Note: the PDK is modified. The flow below ran on ASAP7 with modified .lib files, in which the cells' delays, pin capacitances and power were randomly rescaled. The results are therefore not those of the original ASAP7. The other PDK files (.lef, .gds, wire RC) are unchanged.

### src/rtl/convolutional_encoder_pkg.sv
// Shared 802.11a convolutional-code definitions: rates, generator taps, puncture masks, FSM states.
package convolutional_encoder_pkg;

  localparam int unsigned K_LEN = 7;
  localparam int unsigned S_W   = K_LEN - 1;
  localparam int unsigned PH_W  = 2;

  localparam logic [K_LEN-1:0] G0_TAPS = 7'o133;
  localparam logic [K_LEN-1:0] G1_TAPS = 7'o171;

  typedef enum logic [1:0] {
    RATE_1_2  = 2'b00,
    RATE_2_3  = 2'b01,
    RATE_3_4  = 2'b10,
    RATE_RSVD = 2'b11
  } rate_e;

  typedef enum logic [1:0] {
    ST_IDLE  = 2'b00,
    ST_RUN   = 2'b01,
    ST_TAIL  = 2'b10,
    ST_FLUSH = 2'b11
  } state_e;

  // One coded pair, also used as the per-bit keep mask.
  typedef struct packed {
    logic a;
    logic b;
  } pair_t;

  function automatic logic [PH_W-1:0] punct_period(rate_e r);
    case (r)
      RATE_2_3: punct_period = PH_W'(2);
      RATE_3_4: punct_period = PH_W'(3);
      default:  punct_period = PH_W'(1);
    endcase
  endfunction

  function automatic pair_t keep_mask(rate_e r, logic [PH_W-1:0] ph);
    keep_mask = '{a: 1'b1, b: 1'b1};
    case (r)
      RATE_2_3: if (ph != '0) keep_mask = '{a: 1'b1, b: 1'b0};
      RATE_3_4: begin
        if (ph == PH_W'(1)) keep_mask = '{a: 1'b1, b: 1'b0};
        else if (ph == PH_W'(2)) keep_mask = '{a: 1'b0, b: 1'b1};
      end
      default: keep_mask = '{a: 1'b1, b: 1'b1};
    endcase
  endfunction

  // Window MSB is the current bit, LSB the oldest delay, matching octal generator notation.
  function automatic pair_t encode(logic u, logic [S_W-1:0] s);
    logic [K_LEN-1:0] win;
    win = {u, s[0], s[1], s[2], s[3], s[4], s[5]};
    encode.a = ^(win & G0_TAPS);
    encode.b = ^(win & G1_TAPS);
  endfunction

endpackage

### src/rtl/convolutional_encoder_puncture_ctrl.sv
// Puncture phase counter and keep-mask lookup, shared with the receive-side depuncturer.
module puncture_ctrl
  import convolutional_encoder_pkg::*;
(
  input  logic  clk,
  input  logic  rst_n,
  input  logic  clear,
  input  logic  advance,
  input  rate_e rate,
  output pair_t keep_c
);

  logic [PH_W-1:0] phase_q, phase_d;

  always_comb begin
    phase_d = phase_q;
    if (clear) begin
      phase_d = '0;
    end else if (advance) begin
      phase_d = (phase_q == punct_period(rate) - PH_W'(1)) ? '0 : phase_q + PH_W'(1);
    end
  end

  always_ff @(posedge clk) begin
    if (!rst_n) phase_q <= '0;
    else        phase_q <= phase_d;
  end

  assign keep_c = keep_mask(rate, phase_q);

endmodule

### src/rtl/convolutional_encoder.sv
// Rate-1/2 K=7 convolutional encoder with in-line puncturing to 2/3 and 3/4.
// Serial valid/ready in and out; optional internal zero-tail flush.
module convolutional_encoder
  import convolutional_encoder_pkg::*;
#(
  parameter int unsigned TAIL_BITS = 0
) (
  input  logic       Clock,
  input  logic       Reset,
  input  logic       Start,
  input  logic [1:0] Rate,
  input  logic       Input,
  input  logic       InValid,
  input  logic       InLast,
  output logic       InReady,
  output logic       Output,
  output logic       OutValid,
  input  logic       OutReady,
  output logic       Done
);

  localparam int unsigned TC_W = (TAIL_BITS > 1) ? $clog2(TAIL_BITS) : 1;
  localparam logic [TC_W-1:0] TAIL_LAST = TC_W'((TAIL_BITS > 0) ? TAIL_BITS - 1 : 0);

  state_e          state_q, state_d;
  logic [S_W-1:0]  s_q, s_d;
  rate_e           rate_q, rate_d;
  pair_t           pend_q, pend_d;
  pair_t           dat_q, dat_d;
  logic [TC_W-1:0] tail_q, tail_d;
  logic            out_bit_q, out_bit_d;
  logic            out_valid_q, out_valid_d;
  logic            done_q, done_d;

  pair_t pend_pop_c;
  pair_t code_c;
  pair_t keep_c;
  logic  space_c;
  logic  in_ready_c;
  logic  inject_c;
  logic  inj_bit_c;
  logic  ph_clear_c;

  puncture_ctrl u_puncture_ctrl (
    .clk     (Clock),
    .rst_n   (Reset),
    .clear   (ph_clear_c),
    .advance (inject_c),
    .rate    (rate_q),
    .keep_c  (keep_c)
  );

  // Pair buffer drain and room for the next encoded pair.
  always_comb begin
    pend_pop_c = pend_q;
    if (out_valid_q && OutReady) begin
      if (pend_q.a) pend_pop_c.a = 1'b0;
      else          pend_pop_c.b = 1'b0;
    end
    space_c    = (pend_q == '0) || ((pend_q.a ^ pend_q.b) && OutReady);
    in_ready_c = (state_q == ST_RUN) && space_c;
    inject_c   = ((state_q == ST_RUN) && InValid && in_ready_c) ||
                 ((state_q == ST_TAIL) && space_c);
    inj_bit_c  = (state_q == ST_RUN) ? Input : 1'b0;
    code_c     = encode(inj_bit_c, s_q);
  end

  always_comb begin
    state_d    = state_q;
    s_d        = s_q;
    rate_d     = rate_q;
    tail_d     = tail_q;
    dat_d      = dat_q;
    pend_d     = pend_pop_c;
    ph_clear_c = 1'b0;
    done_d     = 1'b0;

    if (inject_c) begin
      pend_d = keep_c;
      dat_d  = code_c;
      s_d    = {s_q[S_W-2:0], inj_bit_c};
    end

    unique case (state_q)
      ST_IDLE: begin
        if (Start) begin
          state_d    = ST_RUN;
          s_d        = '0;
          rate_d     = rate_e'(Rate);
          tail_d     = '0;
          ph_clear_c = 1'b1;
        end
      end
      ST_RUN: begin
        if (inject_c && InLast) state_d = (TAIL_BITS > 0) ? ST_TAIL : ST_FLUSH;
      end
      ST_TAIL: begin
        if (inject_c) begin
          if (tail_q == TAIL_LAST) state_d = ST_FLUSH;
          else                     tail_d  = tail_q + TC_W'(1);
        end
      end
      ST_FLUSH: begin
        // Done lands on the cycle right after the final handshake.
        if (pend_pop_c == '0) begin
          done_d  = 1'b1;
          state_d = ST_IDLE;
        end
      end
      default: state_d = ST_IDLE;
    endcase

    out_valid_d = |pend_d;
    out_bit_d   = pend_d.a ? dat_d.a : (pend_d.b & dat_d.b);
  end

  always_ff @(posedge Clock) begin
    if (!Reset) begin
      state_q     <= ST_IDLE;
      s_q         <= '0;
      rate_q      <= RATE_1_2;
      tail_q      <= '0;
      dat_q       <= '0;
      pend_q      <= '0;
      out_bit_q   <= 1'b0;
      out_valid_q <= 1'b0;
      done_q      <= 1'b0;
    end else begin
      state_q     <= state_d;
      s_q         <= s_d;
      rate_q      <= rate_d;
      tail_q      <= tail_d;
      dat_q       <= dat_d;
      pend_q      <= pend_d;
      out_bit_q   <= out_bit_d;
      out_valid_q <= out_valid_d;
      done_q      <= done_d;
    end
  end

  assign InReady  = in_ready_c;
  assign Output   = out_bit_q;
  assign OutValid = out_valid_q;
  assign Done     = done_q;

endmodule
### config.mk
export PLATFORM = asap7
export DESIGN_NAME = convolutional_encoder
export DESIGN_NICKNAME = d
export VERILOG_FILES = /design/src/rtl/convolutional_encoder_pkg.sv /design/src/rtl/convolutional_encoder_puncture_ctrl.sv /design/src/rtl/convolutional_encoder.sv
export SDC_FILE = /design/constraint.sdc
export NUM_CORES = 1
export LEC_CHECK = 0
export BUFFER_PORTS_ARGS = -buffer_cell BUFx3_ASAP7_75t_R
export CORE_MARGIN = 1
export CORE_UTILIZATION = 52
export CORNER = TC
export DETAILED_ROUTE_END_ITERATION = 10
export PLACE_DENSITY = 0.74
export SLEW_MARGIN = 15
export SYNTH_ARGS = -nofsm -noshare
export SYNTH_HDL_FRONTEND = slang
export SYNTH_SLANG_ARGS = --single-unit
export TC_NLDM_LIB_FILES = /design/modified/asap7sc7p5t_AO_RVT_TT_nldm_211120.lib /design/modified/asap7sc7p5t_INVBUF_RVT_TT_nldm_220122.lib /design/modified/asap7sc7p5t_OA_RVT_TT_nldm_211120.lib /design/modified/asap7sc7p5t_SIMPLE_RVT_TT_nldm_211120.lib /design/modified/asap7sc7p5t_SEQ_RVT_TT_nldm_220123.lib
### constraint.sdc
# times in ps, capacitances in fF
create_clock -name Clock -period 855 [get_ports Clock]
set_input_delay 128.25 -clock Clock [delete_from_list [all_inputs] [get_ports Clock]]
set_output_delay 128.25 -clock Clock [all_outputs]
set_load 1 [all_outputs]
### asap7_excerpts/config.mk
# Some lines of asap7/config.mk
# The design's config.mk overrides what is set with ?=.
export DONT_USE_CELLS          = *x1p*_ASAP7* *xp*_ASAP7*
export DONT_USE_CELLS          += SDF* ICG*
export MIN_ROUTING_LAYER       ?= M2
export MIN_CLK_ROUTING_LAYER   ?= M4
export MAX_ROUTING_LAYER       ?= M7
### asap7_excerpts/tech.lef
# Some lines of asap7/lef/asap7_tech_1x_201209.lef
LAYER M1
  TYPE ROUTING ;
  DIRECTION VERTICAL ;
  PITCH 0.036 ;
  WIDTH 0.018 ;
END M1
LAYER M2
  TYPE ROUTING ;
  DIRECTION HORIZONTAL ;
  WIDTH 0.018 ;
  PITCH 0.045 0.036 ;
END M2
LAYER M3
  TYPE ROUTING ;
  DIRECTION VERTICAL ;
  PITCH 0.036 ;
  WIDTH 0.018 ;
END M3
LAYER M4
  TYPE ROUTING ;
  DIRECTION HORIZONTAL ;
  PITCH 0.048 ;
  WIDTH 0.024 ;
END M4
LAYER M5
  TYPE ROUTING ;
  DIRECTION VERTICAL ;
  PITCH 0.048 ;
  WIDTH 0.024 ;
END M5
LAYER M6
  TYPE ROUTING ;
  DIRECTION HORIZONTAL ;
  PITCH 0.064 ;
  WIDTH 0.032 ;
END M6
LAYER M7
  TYPE ROUTING ;
  DIRECTION VERTICAL ;
  PITCH 0.064 ;
  WIDTH 0.032 ;
  TYPE ROUTING ;
  DIRECTION VERTICAL ;
END M7
# Some lines of asap7/lef/asap7sc7p5t_28_R_1x_220121a.lef
SITE asap7sc7p5t
  CLASS CORE ;
  SIZE 0.054 BY 0.270 ;
END asap7sc7p5t
### asap7_excerpts/setRC.tcl
# Some lines of asap7/setRC.tcl
# Resistance in kohm and capacitance in fF, per um of wire. Final timing uses extracted values instead.
set_layer_rc -layer M2 -resistance 4.62311E-02 -capacitance 1.84542E-01
set_layer_rc -layer M3 -resistance 3.63251E-02 -capacitance 1.53955E-01
set_layer_rc -layer M4 -resistance 2.03083E-02 -capacitance 1.89434E-01
set_layer_rc -layer M5 -resistance 1.93005E-02 -capacitance 1.71593E-01
set_layer_rc -layer M6 -resistance 1.18619E-02 -capacitance 1.76146E-01
set_layer_rc -layer M7 -resistance 1.25311E-02 -capacitance 1.47030E-01
set_wire_rc -signal -resistance 3.23151E-02 -capacitance 1.73323E-01
set_wire_rc -clock -resistance 5.13971E-02 -capacitance 1.44549E-01
### asap7_excerpts/modified/cells.lib
/* modified .lib: these are not the original PDK's values */
/* An excerpt, not the whole library; the values are the modified ones that the flow read. It holds,
   for a selection of cell families, the type with the most total area after synthesis of the first
   run. Some cells of the worst setup path after layout of the first run are included. Delay tables
   are given for some arcs of that path, cut to the rows and columns near its slews and loads. Of an
   arc's conditions, only those that set its delay on the path are kept. Further tables are
   examples, with their first few index points only. Units and nominal conditions, the same in each
   file, are given once. Other cells, attributes and tables are omitted. */
/* /design/modified/asap7sc7p5t_AO_RVT_TT_nldm_211120.lib (modified) */
library (asap7sc7p5t_AO_RVT_TT_nldm_211120) {
  delay_model : table_lookup;
  capacitive_load_unit (1,ff);
  leakage_power_unit : "1pW";
  time_unit : "1ps";
  voltage_unit : "1V";
  nom_voltage : 0.7;
  lu_table_template (delay_template_7x7_x1) {
    variable_1 : input_net_transition;
    variable_2 : total_output_net_capacitance;
  }
  cell (AO21x1_ASAP7_75t_R) {
    area : 0.08748;
    leakage_power () {
      value : 222.039;
    }
    pin (Y) {
      direction : output;
      function : "(A1 * A2) + (B)";
      max_capacitance : 46.08;
      timing () {
        related_pin : "A1";
        timing_sense : positive_unate;
        timing_type : combinational;
        cell_rise (delay_template_7x7_x1) {
          index_1 ("5, 10, 20");
          index_2 ("0.72, 1.44");
          values ( \
            "25.7476, 30.8012", \
            "27.4585, 32.5096", \
            "30.6011, 35.6576" \
          );
        }
      }
    }
    pin (A1) {
      direction : input;
      capacitance : 0.43926;
    }
    pin (A2) {
      direction : input;
      capacitance : 0.450316;
    }
    pin (B) {
      direction : input;
      capacitance : 0.450882;
    }
  }
}
/* /design/modified/asap7sc7p5t_INVBUF_RVT_TT_nldm_220122.lib (modified) */
library (asap7sc7p5t_INVBUF_RVT_TT_nldm_211120) {
  lu_table_template (delay_template_7x7_x1) {
    variable_1 : input_net_transition;
    variable_2 : total_output_net_capacitance;
  }
  power_lut_template (power_template_7x7_x1) {
    variable_1 : input_transition_time;
    variable_2 : total_output_net_capacitance;
  }
  cell (BUFx2_ASAP7_75t_R) {
    area : 0.0729;
    leakage_power () {
      value : 156.89;
    }
    pin (Y) {
      direction : output;
      function : "A";
      max_capacitance : 92.16;
      internal_power () {
        related_pin : "A";
        rise_power (power_template_7x7_x1) {
          index_1 ("5, 10, 20");
          index_2 ("1.44, 2.88, 5.76");
          values ( \
            "0.206814, 0.216704, 0.225635", \
            "0.202476, 0.211545, 0.221659", \
            "0.193448, 0.199237, 0.205731" \
          );
        }
      }
    }
    pin (A) {
      direction : input;
      capacitance : 0.411395;
    }
  }
  cell (BUFx3_ASAP7_75t_R) {
    area : 0.08748;
    pin (Y) {
      direction : output;
      function : "A";
      max_capacitance : 92.16;
      timing () {
        related_pin : "A";
        timing_sense : positive_unate;
        timing_type : combinational;
        cell_fall (delay_template_7x7_x1) {
          index_1 ("5, 10, 20");
          index_2 ("1.44, 2.88, 5.76");
          values ( \
            "26.7896, 30.3754, 36.4269", \
            "29.516, 33.1119, 39.161", \
            "35.4562, 39.0206, 45.0362" \
          );
        }
      }
    }
    pin (A) {
      direction : input;
      capacitance : 0.484784;
    }
  }
  cell (INVx1_ASAP7_75t_R) {
    area : 0.04374;
    leakage_power () {
      value : 86.4584;
    }
    pin (Y) {
      direction : output;
      function : "!A";
      max_capacitance : 46.08;
      timing () {
        related_pin : "A";
        timing_sense : negative_unate;
        timing_type : combinational;
        cell_rise (delay_template_7x7_x1) {
          index_1 ("5, 10, 20");
          index_2 ("0.72, 1.44, 2.88");
          values ( \
            "6.56179, 9.34919, 14.7967", \
            "8.26439, 11.0351, 16.4473", \
            "11.0135, 14.5052, 20.1064" \
          );
        }
      }
    }
    pin (A) {
      direction : input;
      capacitance : 0.551736;
    }
  }
}
/* /design/modified/asap7sc7p5t_OA_RVT_TT_nldm_211120.lib (modified) */
library (asap7sc7p5t_OA_RVT_TT_nldm_211120) {
  lu_table_template (delay_template_7x7_x1) {
    variable_1 : input_net_transition;
    variable_2 : total_output_net_capacitance;
  }
  power_lut_template (power_template_7x7_x1) {
    variable_1 : input_transition_time;
    variable_2 : total_output_net_capacitance;
  }
  cell (OA211x2_ASAP7_75t_R) {
    area : 0.11664;
    leakage_power () {
      value : 167.953;
    }
    pin (Y) {
      direction : output;
      function : "(A1 * B * C) + (A2 * B * C)";
      max_capacitance : 92.16;
      timing () {
        related_pin : "A1";
        timing_sense : positive_unate;
        timing_type : combinational;
        cell_rise (delay_template_7x7_x1) {
          index_1 ("5, 10");
          index_2 ("1.44, 2.88");
          values ( \
            "21.8813, 25.3636", \
            "23.0533, 26.54" \
          );
        }
      }
      internal_power () {
        related_pin : "C";
        when : "(!A1 * A2 * B)";
        rise_power (power_template_7x7_x1) {
          index_1 ("5, 10, 20");
          index_2 ("1.44, 2.88");
          values ( \
            "0.220766, 0.228017", \
            "0.218453, 0.225868", \
            "0.216807, 0.223653" \
          );
        }
      }
    }
    pin (A1) {
      direction : input;
      capacitance : 0.361188;
    }
    pin (A2) {
      direction : input;
      capacitance : 0.382512;
    }
    pin (B) {
      direction : input;
      capacitance : 0.291421;
    }
    pin (C) {
      direction : input;
      capacitance : 0.299296;
    }
  }
}
/* /design/modified/asap7sc7p5t_SIMPLE_RVT_TT_nldm_211120.lib (modified) */
library (asap7sc7p5t_SIMPLE_RVT_TT_nldm_211120) {
  lu_table_template (delay_template_7x7_x1) {
    variable_1 : input_net_transition;
    variable_2 : total_output_net_capacitance;
  }
  cell (AND2x2_ASAP7_75t_R) {
    area : 0.08748;
    leakage_power () {
      value : 214.194;
    }
    pin (Y) {
      direction : output;
      function : "(A * B)";
      max_capacitance : 92.16;
    }
    pin (A) {
      direction : input;
      capacitance : 0.323828;
    }
    pin (B) {
      direction : input;
      capacitance : 0.352636;
    }
  }
  cell (AND3x1_ASAP7_75t_R) {
    area : 0.08748;
    pin (Y) {
      direction : output;
      function : "(A * B * C)";
      max_capacitance : 46.08;
      timing () {
        related_pin : "C";
        timing_sense : positive_unate;
        timing_type : combinational;
        cell_fall (delay_template_7x7_x1) {
          index_1 ("20, 40");
          index_2 ("0.72, 1.44");
          values ( \
            "26.4348, 29.8967", \
            "33.5111, 37.1195" \
          );
        }
      }
    }
    pin (A) {
      direction : input;
      capacitance : 0.395136;
    }
    pin (B) {
      direction : input;
      capacitance : 0.37052;
    }
    pin (C) {
      direction : input;
      capacitance : 0.370034;
    }
  }
  cell (MAJx2_ASAP7_75t_R) {
    area : 0.13122;
    leakage_power () {
      value : 222.204;
    }
    pin (Y) {
      direction : output;
      function : "(A * B) + (A * C) + (B * C)";
      max_capacitance : 92.16;
      timing () {
        related_pin : "C";
        timing_sense : positive_unate;
        timing_type : combinational;
        when : "(!A * B)";
        cell_fall (delay_template_7x7_x1) {
          index_1 ("10, 20, 40");
          index_2 ("1.44, 2.88, 5.76");
          values ( \
            "43.9529, 49.3931, 58.3495", \
            "48.3573, 53.7989, 62.7543", \
            "56.3374, 61.7617, 70.7446" \
          );
        }
      }
    }
    pin (A) {
      direction : input;
      capacitance : 0.591642;
    }
    pin (B) {
      direction : input;
      capacitance : 1.11643;
    }
    pin (C) {
      direction : input;
      capacitance : 0.94942;
    }
  }
  cell (NAND2x1_ASAP7_75t_R) {
    area : 0.08748;
    leakage_power () {
      value : 181.559;
    }
    pin (Y) {
      direction : output;
      function : "(!A) + (!B)";
      max_capacitance : 46.08;
      timing () {
        related_pin : "A";
        timing_sense : negative_unate;
        timing_type : combinational;
        cell_rise (delay_template_7x7_x1) {
          index_1 ("5, 10");
          index_2 ("0.72, 1.44");
          values ( \
            "13.1789, 16.9435", \
            "15.3575, 19.2456" \
          );
        }
      }
    }
    pin (A) {
      direction : input;
      capacitance : 0.901067;
    }
    pin (B) {
      direction : input;
      capacitance : 0.901201;
    }
  }
  cell (NOR3x2_ASAP7_75t_R) {
    area : 0.2916;
    leakage_power () {
      value : 357.881;
    }
    pin (Y) {
      direction : output;
      function : "(!A * !B * !C)";
      max_capacitance : 92.16;
      timing () {
        related_pin : "A";
        timing_sense : negative_unate;
        timing_type : combinational;
        cell_rise (delay_template_7x7_x1) {
          index_1 ("5, 10, 20");
          index_2 ("1.44, 2.88");
          values ( \
            "15.03, 19.8579", \
            "17.176, 21.9784", \
            "21.2368, 26.7554" \
          );
        }
      }
    }
    pin (A) {
      direction : input;
      capacitance : 2.63622;
    }
    pin (B) {
      direction : input;
      capacitance : 2.5781;
    }
    pin (C) {
      direction : input;
      capacitance : 2.37826;
    }
  }
  cell (OR3x1_ASAP7_75t_R) {
    area : 0.08748;
    leakage_power () {
      value : 223.257;
    }
    pin (Y) {
      direction : output;
      function : "(A) + (B) + (C)";
      max_capacitance : 46.08;
      timing () {
        related_pin : "A";
        timing_sense : positive_unate;
        timing_type : combinational;
        cell_rise (delay_template_7x7_x1) {
          index_1 ("5, 10");
          index_2 ("0.72, 1.44, 2.88");
          values ( \
            "18.0944, 22.2564, 30.1658", \
            "20.3733, 24.5275, 32.4493" \
          );
        }
      }
    }
    pin (A) {
      direction : input;
      capacitance : 0.467292;
    }
    pin (B) {
      direction : input;
      capacitance : 0.436919;
    }
    pin (C) {
      direction : input;
      capacitance : 0.437145;
    }
  }
  cell (XOR2x2_ASAP7_75t_R) {
    area : 0.16038;
    leakage_power () {
      value : 378.086;
    }
    pin (Y) {
      direction : output;
      function : "(A * !B) + (!A * B)";
      max_capacitance : 92.16;
      timing () {
        related_pin : "A";
        timing_sense : positive_unate;
        timing_type : combinational;
        when : "!B";
        cell_rise (delay_template_7x7_x1) {
          index_1 ("5, 10, 20");
          index_2 ("1.44, 2.88");
          values ( \
            "29.7885, 34.8405", \
            "31.3485, 36.397", \
            "34.241, 39.266" \
          );
        }
      }
    }
    pin (A) {
      direction : input;
      capacitance : 0.663003;
    }
    pin (B) {
      direction : input;
      capacitance : 0.699862;
    }
  }
}
/* /design/modified/asap7sc7p5t_SEQ_RVT_TT_nldm_220123.lib (modified) */
library (asap7sc7p5t_SEQ_RVT_TT_nldm_220123) {
  lu_table_template (delay_template_7x7) {
    variable_1 : input_net_transition;
    variable_2 : total_output_net_capacitance;
  }
  power_lut_template (passive_power_template_7x1) {
    variable_1 : input_transition_time;
  }
  cell (DFFHQNx1_ASAP7_75t_R) {
    area : 0.2916;
    leakage_power () {
      value : 365.282;
    }
    pin (QN) {
      direction : output;
      function : "IQN";
      max_capacitance : 46.08;
      timing () {
        related_pin : "CLK";
        timing_sense : non_unate;
        timing_type : rising_edge;
        cell_rise (delay_template_7x7) {
          index_1 ("5, 10");
          index_2 ("0.72, 1.44, 2.88");
          values ( \
            "49.6987, 54.864, 63.2766", \
            "51.528, 56.6991, 65.1135" \
          );
        }
      }
    }
    pin (CLK) {
      direction : input;
      capacitance : 0.318073;
      internal_power () {
        when : "(!D * !QN)";
        fall_power (passive_power_template_7x1) {
          index_1 ("5, 10, 20");
          values ( \
            "0.464808, 0.462028, 0.45725" \
          );
        }
      }
    }
    pin (D) {
      direction : input;
      capacitance : 0.374411;
    }
    ff (IQN,IQNN) {
      clocked_on : "CLK";
      next_state : "!D";
    }
  }
}
Results with the modified .lib:
# Word-level counts from Yosys, hierarchy flattened

Index checks and enable logic that the tools add are counted.

Register bits after elaboration: 20
Bits of input ports: 9
Output and inout port bits: 4
Word-level logic and storage cells: 83

Add/sub/neg operators: 3
Equality and inequality tests: 13
Mux-type cells: 30
Bitwise logic cells: 3
Reductions and logical operators: 22

Operators with widths:

| operator            | number |
|---|---|
| $mux 2              | 13 |
| $mux 6              | 3 |
| $reduce_xor 7->1    | 2 |
| $mux 1              | 10 |
| $eq 2x2->1 const B  | 4 |
| $ne 2x2->1 const B  | 4 |
| $pmux 2 s2          | 2 |
| $pmux 2 s4          | 1 |
| $logic_and 1x1->1   | 7 |
| $eq 2x1->1 const B  | 3 |
| $logic_not 2->1     | 3 |
| $reduce_and 5->1    | 1 |
| $reduce_and 2->1    | 2 |
| $reduce_bool 2->1   | 2 |
| $reduce_or 2->1     | 2 |
| $reduce_and 3->1    | 1 |
| $add 2x1->2 const B | 1 |
| $eq 2x2->1          | 1 |
| $logic_or 1x1->1    | 2 |
| $ne 2x1->1 const B  | 1 |
| $pmux 1 s2          | 1 |
| $sub 2x1->2 const B | 1 |
| $add 1x1->1 const B | 1 |
| $and 1x1->1         | 1 |
| 2 further kinds     | 2 |

# Longest topological paths before layout

Gate-level depths: netlist of the first run.

Word-level depth: 11
Depth in mapped cells: 8
Depth with buffers taken out: 6

# Cells and area by module

Synthesis of the first run repeated with hierarchy kept, for this count alone.

Cells, all modules: 135
Area, all modules: 16.257 µm²

Modules (own cells, without submodules):

| module                | times used | cells each | area each (µm²) | seq. area each (µm²) |
|---|---|---|---|---|
| convolutional_encoder | 1          | 109        | 13.457          | 4.957 |
| puncture_ctrl         | 1          | 26         | 2.799           | 0.583 |

# Worst setup path before layout of the first run

Ideal clock, no wire load.

Path kind: input-to-reg
Start: input port OutReady
End: register out_bit_q (netlist: Output)
Library setup time: 6.3 ps
Arrival time: 383.1 ps
Required time: 848.7 ps
Slack: 465.6 ps
Stages: 7
Buffers on the path: 2
Cells stage by stage: MAJx2 -> INVx2 -> NOR3x2 -> BUFx6f -> AO21x1 -> AO32x1 -> BUFx3

Cells in the longest elaborated chain, start to end: 8
Elaborated cells on any way between the ends: 12
Those cells by class: mux (4); bitwise (1); reduce/logical (7)

RTL lines:

| what                 | RTL line                     | RTL |
|---|---|---|
| from (decl)          | convolutional_encoder.sv:18  | `input logic OutReady,` |
| $logic_and 1x1->1    | convolutional_encoder.sv:60  | `space_c = (pend_q == '0) \|\| ((pend_q.a ^ pend_q.b) && OutReady);` |
| $logic_or 1x1->1     | convolutional_encoder.sv:60  |  |
| $logic_and 1x1->1    | convolutional_encoder.sv:61  | `in_ready_c = (state_q == ST_RUN) && space_c;` |
| $logic_and 1x1->1    | convolutional_encoder.sv:62  | `inject_c = ((state_q == ST_RUN) && InValid && in_ready_c) \|\|` |
| $logic_or 1x1->1     | convolutional_encoder.sv:62  |  |
| $mux 2               | convolutional_encoder.sv:78  | `if (inject_c) begin` |
| $and 1x1->1          | convolutional_encoder.sv:114 | `out_bit_d = pend_d.a ? dat_d.a : (pend_d.b & dat_d.b);` |
| $mux 1 *             | convolutional_encoder.sv:114 |  |
| to (signal assigned) | convolutional_encoder.sv:135 | `out_bit_q <= out_bit_d;` |
| to (decl)            | convolutional_encoder.sv:31  | `logic out_bit_q, out_bit_d;` |

Mark *: on every way between the ends. The rest lies on a longest branch, timed or not.
A chain may end at the register's enable or synchronous reset.

# Worst setup path in the final report of the first run

Start: input port OutReady
End: output port InReady

Cells in the longest elaborated chain, start to end: 3

RTL lines:

| what              | RTL line                    | RTL |
|---|---|---|
| $logic_and 1x1->1 | convolutional_encoder.sv:60 |  |
| $logic_or 1x1->1  | convolutional_encoder.sv:60 |  |
| $logic_and 1x1->1 | convolutional_encoder.sv:61 |  |
| to (decl)         | convolutional_encoder.sv:15 | `output logic InReady,` |

No other way between the ends.

# Use of the excerpt's cells after synthesis of the first run

Instances and area:

| cell             | number | area (µm²) |
|---|---|---|
| DFFHQNx1         | 19     | 5.540 |
| OA211x2          | 12     | 1.400 |
| BUFx2            | 17     | 1.239 |
| NAND2x1          | 10     | 0.875 |
| AND2x2           | 6      | 0.525 |
| AO21x1           | 6      | 0.525 |
| INVx1            | 11     | 0.481 |
| XOR2x2           | 3      | 0.481 |
| AND3x1           | 5      | 0.437 |
| NOR3x2           | 1      | 0.292 |
| OR3x1            | 3      | 0.262 |
| MAJx2            | 1      | 0.131 |
| BUFx3            | 1      | 0.087 |
| other types (14) | 27     | 3.076 |
| total            | 122    | 15.353 |

# Cell delays on the worst setup path of the routed design of the first run

With extracted wires. A load is pins plus wire; the timer also models wire resistance, so a delay can differ from the table's value at that load.

Path kind: input-to-output
Arrival at the input port: 128.2 ps

Arcs:

| cell   | timing arc | edge in and out | wire delay to the input (ps) | slew at the input (ps) | output load (fF) | cell delay (ps) |
|---|---|---|---|---|---|---|
| BUFx3  | A to Y     | fall to fall    | 0.0                          | 0.1                    | 1.99             | 25.4 |
| MAJx2  | C to Y     | fall to fall    | 0.2                          | 15.0                   | 2.40             | 49.7 |
| AND3x1 | C to Y     | fall to fall    | 0.2                          | 24.4                   | 0.50             | 26.9 |
| BUFx3  | A to Y     | fall to fall    | 0.0                          | 10.0                   | 1.33             | 29.2 |

Arrival time: 260.2 ps
Required time: 726.8 ps
Slack: 466.6 ps

Results with the modified .lib:
==> summary.txt, run 1 <==
# port buffers = 12
Crit share post-route = 45.4%
Final net count = 128
First-pass GRT wire length = 377 µm
Number of setup buffers added after CTS = 0
TritonCTS Buffers = 3
Total global routing overflow = 0
Count of final setup violators = 0
Max FO, Critical Path = 3
Clock latency on the worst-skew pair = 69 ps
Worst Setup Path Type = input pin to output port
Die area = 55.2 µm²
H-Tree Depth = 1
Slew @ Worst Pin = 104 ps
Synth Register Bits = 19
Final WL = 213 µm
Worst hold endpoint = s_q[5]$_SDFF_PN0_
Post-synthesis sequential area ratio = 36.1%
PD cells = 3330 nW/µm²
Crit end category = output port
Most frequent cells in the layout = 19 x DFFHQNx1, 12 x OA211x2, 12 x BUFx3
Fillcell total = 157
Maxcap violations = 0
Critical Path AT = 260 ps
Detail Route Antenna Nets = 0
DRC viols = 0
Area Growth Syn to Fin = 6.46%
Layout cell share with drive strength beyond 1 = 41.5%
Dpl cell area = 15.9 µm²
Antenna fix cells = 0
Clk buf depth = 2
RSZ-0062 raised after global routing = false
Synth cell types = 27
CTS tree = built
HP Class = flop to flop
Vias per cell = 5.83
Detail Route M4 WL = 14 µm
Synthesis Warnings = 1
Outcome = complete, no violations
Site Rows = 19
WL M2 = 95 µm
I/O Pins = 13
Reg2Reg Setup Slack = 513 ps
Reg2reg start = state_q[1]$_SDFFE_PN0P_
Core outline area = 27.7 µm²
Starting Density = 55.4%
Reg2Reg Depth = 5
Clk pin slew, worst setup/hold paths = 41 ps
Max Clock Freq = 2570 MHz
PostCTS Resize Cnt = 0
Number of global-route vias before repair = 890
Synthesized Nets = 131
FF-to-FF End = Output$_SDFF_PN0_
First-pass DRT Iterations = 3
Leak Pwr = 20.9 nW
VDD IR max = 0.00176 V
GPL Wtd Cong = 0.474
HP Start = s_q[4]$_SDFF_PN0_
Final Critical Period = 388 ps
Die Ht = 7.43 µm
Dpl hpwl = 164 µm
Initial detailed-routing violation count = 5
Setup_tns = 0 ps
Max-slew violation count = 0
M3 wirelength from detailed routing = 97 µm
Mapped Avg Cell Area = 0.126 µm²
Pin count of the biggest net entering global routing = 16
Fin. Hold Viols = 0
Clock sink count = 19
Slew headroom = 67.4%
Via count = 909
DIE WIDTH = 7.43 µm
Commonest non-fill, non-tap cell in the layout = DFFHQNx1
Total Routing Usage GR = 5.08%
Critical path required time = 727 ps
DR WL/cell = 1.37 µm
Hold Path Depth = 2
Startpoint types = input pin
Root Buffer = BUFx2
Final worst clock skew = 5.21 ps
Cts-stage hold buffer count = 0
Gate Count Post-Synth = 122
Final instance area = 16.3 µm²
Synth Cell Area = 15.4 µm²
-- per-stage QoR --
| step | hold WS (ps) | setup WS [ps] | util, % | cells | total power, mW |
|---|---|---|---|---|---|
| 6_report | 73.7 | 467 | 59.0 | 156 | 0.0544 |
| 5_1_grt | 75.6 | 457 | 59.0 | 156 | 0.0561 |
| 4_1_cts | 74.5 | 466 | 59.0 | 156 | 0.0546 |
| 3_5_place_dp | 75.5 | 444 | 57.5 | 152 | 0.0390 |
| 3_3_place_gp | 74.2 | 452 | 57.5 | 152 | 0.0388 |
| 2_1_floorplan | 100 | 466 | - | 122 | 0.0385 |
-- worst max-delay path by stage --
stage,slack [ps],start,cells past startpoint,end
after CTS,466,pend_q[1]$_SDFF_PN0_,3,InReady
after detailed placement,444,OutReady,7,Output$_SDFF_PN0_
final,467,OutReady,4,InReady
after global placement,452,OutReady,7,Output$_SDFF_PN0_
after global routing,457,pend_q[1]$_SDFF_PN0_,3,InReady
after floorplan,466,OutReady,7,Output$_SDFF_PN0_
-- cell usage after synthesis (all sizes together) --
master  instances  share of area [%]
INV            14                4.3
AND2            6                3.4
NOR3            1                1.9
AOI21           3                2.3
BUF            20                 10
OR4             1               0.66
NAND3           1                1.0
AND4            3                2.0
OA211          12                9.1
OR2             1               0.57
OA31            1                1.4
XNOR2           3                3.3
XOR2            3                3.1
NAND2          10                5.7
OR3             3                1.7
AO21            6                3.4
DFFHQN         19                 36
MAJ             1               0.85
NOR2            3                1.7
AND3            5                2.8
OA21            4                2.7
AO32            2                1.5
-- worst max-delay path, stage by stage --
cell,delay [ps]
BUFx3,25
MAJx2,50
AND3x1,27
BUFx3,29
-- logic make-up after synthesis --
logic type      count (synthesis)  share of synthesized area, %
buf+inv                        34                          14.6
simple gates                   34                          21.6
compound gates                 28                          20.4
flops                          19                          36.1
xor+xnor                        6                          6.46
fa+ha+maj                       1                         0.855
-- flip-flops by register name (all words and copies together) (netlist names) --
register	flops
Done	1
OutValid	1
Output	1
dat_q	2
pend_q	2
rate_q	2
s_q	6
state_q	2
u_puncture_ctrl.phase_q	2
-- routing by layer --
metal	vias up	GRT usage [%]	part of all wire (%)
M6	0	0	0
M1	384	-	-
M5	0	1.63	2.3
M4	9	1.88	6.6
M2	475	12.1	45
M7	-	0	0
M3	41	9.29	46
-- final cells by class --
class	instances	area [µm²]	share of cell area, %
clock buffer	4	0.423	2.59
inverter	14	0.656	4.01
multi-input combinational	69	7.57	46.3
sequential	19	5.54	33.9
tap	38	1.11	6.78
timing repair buffer	12	1.05	6.42
-- power breakdown --
group          switching, mW  leakage, nW  total [mW]  internal [mW]
sequential           0.00123         6.72      0.0243         0.0231
clock                0.00627        0.588      0.0163         0.0101
combinational        0.00528         13.6      0.0138        0.00846
(Power assumes the default switching activity.)
==> run 2: changes to the inputs <==
==> constraint.sdc (replaced) <==
# times in ps, capacitances in fF
create_clock -name Clock -period 390 [get_ports Clock]
set_input_delay 58.5 -clock Clock [delete_from_list [all_inputs] [get_ports Clock]]
set_output_delay 58.5 -clock Clock [all_outputs]
set_load 1 [all_outputs]
Results with the modified .lib:
==> summary.txt, run 2 (synthesized netlist as in run 1, its figures left out) <==
FF-to-FF End = Output$_SDFF_PN0_ (unchanged)
FF/Latch Area = 5.54 µm² (unchanged)
Count of final setup violators = 0 (unchanged)
Layout cell share with drive strength beyond 1 = 41.5% (unchanged)
Dpl hpwl = 150 µm (was 164 µm)
Site Rows = 19 (unchanged)
Worst Setup Path Type = flop to flop (was input pin to output port)
Detail Route Antenna Nets = 0 (unchanged)
Number of global-route vias before repair = 842 (was 890)
Max Clock Freq = 2960 MHz
Final instance area = 16.3 µm² (unchanged)
Crit path from = state_q[1]$_SDFFE_PN0P_ (was OutReady)
Setup_tns = 0 ps (unchanged)
Vias per cell = 5.78 (was 5.83)
# port buffers = 12 (unchanged)
Final net count = 128 (unchanged)
Pin count of the biggest net entering global routing = 16 (unchanged)
Outcome = complete, no violations (unchanged)
TritonCTS Buffers = 3 (unchanged)
First-pass GRT wire length = 346 µm (was 377 µm)
Reg2Reg Setup Slack = 53 ps (was 513 ps)
CP endpoint = Output$_SDFF_PN0_ (was InReady)
Final Critical Period = 337 ps
Crit share post-route = 86.5%
Final WL = 203 µm (was 213 µm)
Via count = 901 (was 909)
Slew headroom = 68.5% (was 67.4%)
Antenna fix cells = 0 (unchanged)
Reg2reg start = state_q[1]$_SDFFE_PN0P_ (unchanged)
Clk buf depth = 2 (unchanged)
Slowest CP cell = NOR3x2 (was MAJx2)
Initial detailed-routing violation count = 19 (was 5)
Critical path required time = 467 ps (was 727 ps)
WL M2 = 88 µm (was 95 µm)
Most frequent cells in the layout = 19 x DFFHQNx1, 12 x OA211x2, 12 x BUFx3 (unchanged)
Fillcell total = 146 (was 157)
Root Buffer = BUFx2 (unchanged)
Die Ht = 7.43 µm (unchanged)
Crit end category = flop (was output port)
Max-slew violation count = 0 (unchanged)
RSZ-0062 raised after global routing = false (unchanged)
Clock latency on the worst-skew pair = 71 ps (was 69 ps)
CTS tree = built (unchanged)
PD cells = 7310 nW/µm² (was 3330 nW/µm²)
First-pass DRT Iterations = 2 (was 3)
VDD IR max = 0.00373 V (was 0.00176 V)
CP peak stage delay = 80 ps (was 50 ps)
Total Routing Usage GR = 4.77% (was 5.08%)
Biggest register = s_q (unchanged)
Clock sink count = 19 (unchanged)
Startpoint types = flop (was input pin)
Total global routing overflow = 0 (unchanged)
PostCTS Resize Cnt = 0 (unchanged)
DRC viols = 0 (unchanged)
HP Class = input pin to flop (was flop to flop)
DR WL/cell = 1.30 µm (was 1.37 µm)
Slew @ Worst Pin = 101 ps (was 104 ps)
H-Tree Depth = 1 (unchanged)
Leak Pwr = 20.9 nW (unchanged)
Commonest non-fill, non-tap cell in the layout = DFFHQNx1 (unchanged)
Clk pin slew, worst setup/hold paths = 45 ps (was 41 ps)
Die area = 55.2 µm² (unchanged)
Area of the multi-input gates = 7.57 µm² (unchanged)
M3 wirelength from detailed routing = 91 µm (was 97 µm)
I/O Pins = 13 (unchanged)
Critical path cell sequence = NOR2x1 > NOR3x2 > AO21x1 > OA211x2 > AO32x1 (was BUFx3 > MAJx2 > AND3x1 > BUFx3)
DIE WIDTH = 7.43 µm (unchanged)
Core outline area = 27.7 µm² (unchanged)
Max reg flops = 6 (unchanged)
Maxcap violations = 0 (unchanged)
Detail Route M4 WL = 12 µm (was 14 µm)
Dpl cell area = 15.9 µm² (unchanged)
Number of setup buffers added after CTS = 0 (unchanged)
Max FO, Critical Path = 15 (was 3)
Final worst clock skew = 5.33 ps (was 5.21 ps)
Area Growth Syn to Fin = 6.46% (unchanged)
Reg2Reg Depth = 5 (unchanged)
Starting Density = 55.4% (unchanged)
Critical Path AT = 414 ps (was 260 ps)
Cts-stage hold buffer count = 0 (unchanged)
Fin. Hold Viols = 0 (unchanged)
GPL Wtd Cong = 0.472 (was 0.474)
==> run 2: report_power, final <==
group / total (mW) / leakage [nW] / internal (mW) / switching (mW)
sequential: 0.0533 / 6.72 / 0.0506 / 0.00269
combinational: 0.0298 / 13.6 / 0.0185 / 0.0112
clock: 0.0364 / 0.588 / 0.0221 / 0.0143
==> run 2: metal layers <==
metal,share of wire [%],track usage (%),vias to the layer above
M7,0,0,-
M6,0,0,0
M5,5.4,2.59,0
M4,5.9,2.03,9
M3,45,8.18,35
M2,43,10.8,474
M1,-,-,383
==> run 2: critical path: cells and delay by family (launching register included) <==
kind	cells	cell delay (ps)
AOI/OAI and AO/OA	3	132
DFF	1	78
and+or+nand+nor	2	132
==> run 2: worst min-delay path by stage <==
stage                       from                endpoint  cells after the start
2_1_floorplan              Reset    pend_q[0]$_SDFF_PN0_                      2
3_3_place_gp   s_q[4]$_SDFF_PN0_       s_q[5]$_SDFF_PN0_                      2
3_5_place_dp   s_q[4]$_SDFF_PN0_       s_q[5]$_SDFF_PN0_                      2
4_1_cts                  Rate[1]  rate_q[1]$_SDFFE_PN0P_                      2
5_1_grt                  Rate[1]  rate_q[1]$_SDFFE_PN0P_                      2
6_report                 Rate[1]  rate_q[1]$_SDFFE_PN0P_                      2
==> run 2: area by class of cell <==
| cell class | instances | area share (%) |
|---|---|---|
| Inverter | 14 | 4.01 |
| Clock buffer | 4 | 2.59 |
| Sequential cell | 19 | 33.9 |
| Tap cell | 38 | 6.78 |
| Multi-Input combinational cell | 69 | 46.3 |
| Timing Repair Buffer | 12 | 6.42 |
==> run 2: metrics by stage <==
stage / cells / power, mW / hold slack (ps) / utilization [%] / worst slack [ps]
after global routing: 156 / 0.123 / 6.37 / 59.0 / 34.5
final: 156 / 0.119 / 11.8 / 59.0 / 52.7
after CTS: 156 / 0.120 / 10.3 / 59.0 / 52.5
after detailed placement: 152 / 0.0852 / 74.9 / 57.5 / 51.7
after floorplan: 122 / 0.0844 / 85.0 / - / 47.1
after global placement: 152 / 0.0852 / 74.3 / 57.5 / 56.9
==> run 3: changes to the inputs <==
--- a/config.mk
+++ b/config.mk
@@ -10,7 +10,7 @@
 export CORE_UTILIZATION = 52
 export CORNER = TC
 export DETAILED_ROUTE_END_ITERATION = 10
-export PLACE_DENSITY = 0.74
+export PLACE_DENSITY = 0.75
 export SLEW_MARGIN = 15
 export SYNTH_ARGS = -nofsm -noshare
 export SYNTH_HDL_FRONTEND = slang
Results with the modified .lib:
==> summary.txt, run 3 (synthesized netlist as in run 1, its figures left out) <==
Outcome = complete, no violations (unchanged)
Final Critical Period = 342 ps (was 337 ps)
First-pass GRT wire length = 380 µm (was 346 µm)
Final WL = 216 µm (was 203 µm)
Total Routing Usage GR = 5.03% (was 4.77%)
Hold Path Depth = 2 (unchanged)
HP Class = input pin to flop (unchanged)
Commonest non-fill, non-tap cell in the layout = DFFHQNx1 (unchanged)
Initial detailed-routing violation count = 35 (was 19)
Max-slew violation count = 0 (unchanged)
Critical Path AT = 416 ps (was 414 ps)
GPL Wtd Cong = 0.475 (was 0.472)
First-pass DRT Iterations = 2 (unchanged)
Startpoint types = flop (unchanged)
Clk pin slew, worst setup/hold paths = 42 ps (was 45 ps)
Clock sink count = 19 (unchanged)
Site Rows = 19 (unchanged)
# port buffers = 12 (unchanged)
Biggest register = s_q (unchanged)
Area Growth Syn to Fin = 5.60% (was 6.46%)
Inst Count DP = 152 (unchanged)
Reg2Reg Depth = 5 (unchanged)
Most frequent cells in the layout = 19 x DFFHQNx1, 12 x OA211x2, 12 x BUFx3 (unchanged)
Final net count = 128 (unchanged)
DIE WIDTH = 7.43 µm (unchanged)
Antenna fix cells = 0 (unchanged)
Slew @ Worst Pin = 103 ps (was 101 ps)
Core outline area = 27.7 µm² (unchanged)
Hold slack = 14.5 ps (was 11.8 ps)
Cts-stage hold buffer count = 0 (unchanged)
I/O Pins = 13 (unchanged)
Overall power = 109 µW (was 119 µW)
Die area = 55.2 µm² (unchanged)
Max FO, Critical Path = 15 (unchanged)
Critical path required time = 464 ps (was 467 ps)
Worst Setup Path Type = flop to flop (unchanged)
Layout cell share with drive strength beyond 1 = 41.5% (unchanged)
TritonCTS Buffers = 3 (unchanged)
Maxcap violations = 0 (unchanged)
Root Buffer = BUFx2 (unchanged)
Count of final setup violators = 0 (unchanged)
Clk buf depth = 2 (unchanged)
Setup_tns = 0 ps (unchanged)
Final worst clock skew = 4.04 ps (was 5.33 ps)
Starting Density = 55.4% (unchanged)
Max reg flops = 6 (unchanged)
CTS tree = built (unchanged)
H-Tree Depth = 1 (unchanged)
DRC viols = 0 (unchanged)
Dpl hpwl = 168 µm (was 150 µm)
Crit share post-route = 87.6% (was 86.5%)
Dpl ws = 50.9 ps (was 51.7 ps)
Crit end category = flop (unchanged)
Vias per cell = 5.97 (was 5.78)
VDD IR max = 0.00298 V (was 0.00373 V)
PD cells = 6720 nW/µm² (was 7310 nW/µm²)
Die Ht = 7.43 µm (unchanged)
Via count = 932 (was 901)
Pin count of the biggest net entering global routing = 16 (unchanged)
Detail Route Antenna Nets = 0 (unchanged)
Fin. Hold Viols = 0 (unchanged)
Leak Pwr = 20.7 nW (was 20.9 nW)
Number of setup buffers added after CTS = 0 (unchanged)
Max Clock Freq = 2930 MHz (was 2960 MHz)
Final setup margin = 48.3 ps (was 52.7 ps)
RSZ-0062 raised after global routing = false (unchanged)
Total global routing overflow = 0 (unchanged)
PostCTS Resize Cnt = 0 (unchanged)
Clock latency on the worst-skew pair = 69 ps (was 71 ps)
Number of global-route vias before repair = 908 (was 842)
Fillcell total = 155 (was 146)
Final std cells w/o fill = 156 (unchanged)
Slew headroom = 67.8% (was 68.5%)
DR WL/cell = 1.38 µm (was 1.30 µm)
[run 3: changes by cell type in the layout (fill, tap and decap cells not counted)]
| cell | before | now |
|---|---|---|
| BUFx10 | 1 | 0 |
| BUFx2 | 3 | 4 |
[run 3: final timing paths]
| check | endpoint | startpoint | slack [ps] |
|---|---|---|---|
| setup / recovery | Output$_SDFF_PN0_ | state_q[1]$_SDFFE_PN0P_ | 48 |
| hold / removal | rate_q[0]$_SDFFE_PN0P_ | Rate[0] | 14 |
| setup reg to reg | Output$_SDFF_PN0_ | state_q[1]$_SDFFE_PN0P_ | 48 |
| hold reg to reg | s_q[5]$_SDFF_PN0_ | s_q[4]$_SDFF_PN0_ | 72 |
[run 3: cell type report]
cell class / count / area [µm²] / area share (%)
Clock buffer: 4 / 0.292 / 1.80
Inverter: 14 / 0.656 / 4.05
Multi-Input combinational cell: 69 / 7.57 / 46.7
Sequential cell: 19 / 5.54 / 34.2
Tap cell: 38 / 1.11 / 6.83
Timing Repair Buffer: 12 / 1.05 / 6.47
[run 3: report_power, final]
| part | internal (mW) | leakage [nW] | switching, mW | total, mW |
|---|---|---|---|---|
| Sequential | 0.0506 | 6.72 | 0.00267 | 0.0533 |
| Combinational | 0.0185 | 13.6 | 0.0115 | 0.0300 |
| Clock | 0.0123 | 0.314 | 0.0134 | 0.0256 |
| Total | 0.0814 | 20.7 | 0.0275 | 0.109 |
[run 3: critical path, stage by stage, from the launching register on]
cell and delay, ps:
DFFHQNx1 78, NOR2x1 54, NOR3x2 82, AO21x1 58
OA211x2 30, AO32x1 43
[run 3: metal layers]
| metal | share of wire, % | track usage (%) | wire (µm) |
|---|---|---|---|
| M2 | 41 | 11.8 | 88 |
| M3 | 48 | 9.67 | 104 |
| M4 | 7.4 | 1.30 | 16 |
| M5 | 2.8 | 1.77 | 6 |
| M6 | 0 | 0 | 0 |
| M7 | 0 | 0 | 0 |
[run 3: per-stage QoR]
stage	utilization, %	cell area [µm²]
finish	58.5	16.2
detailed placement	57.5	15.9
global route	58.5	16.2
global placement	57.5	15.9
CTS	58.5	16.2
floorplan	-	15.4
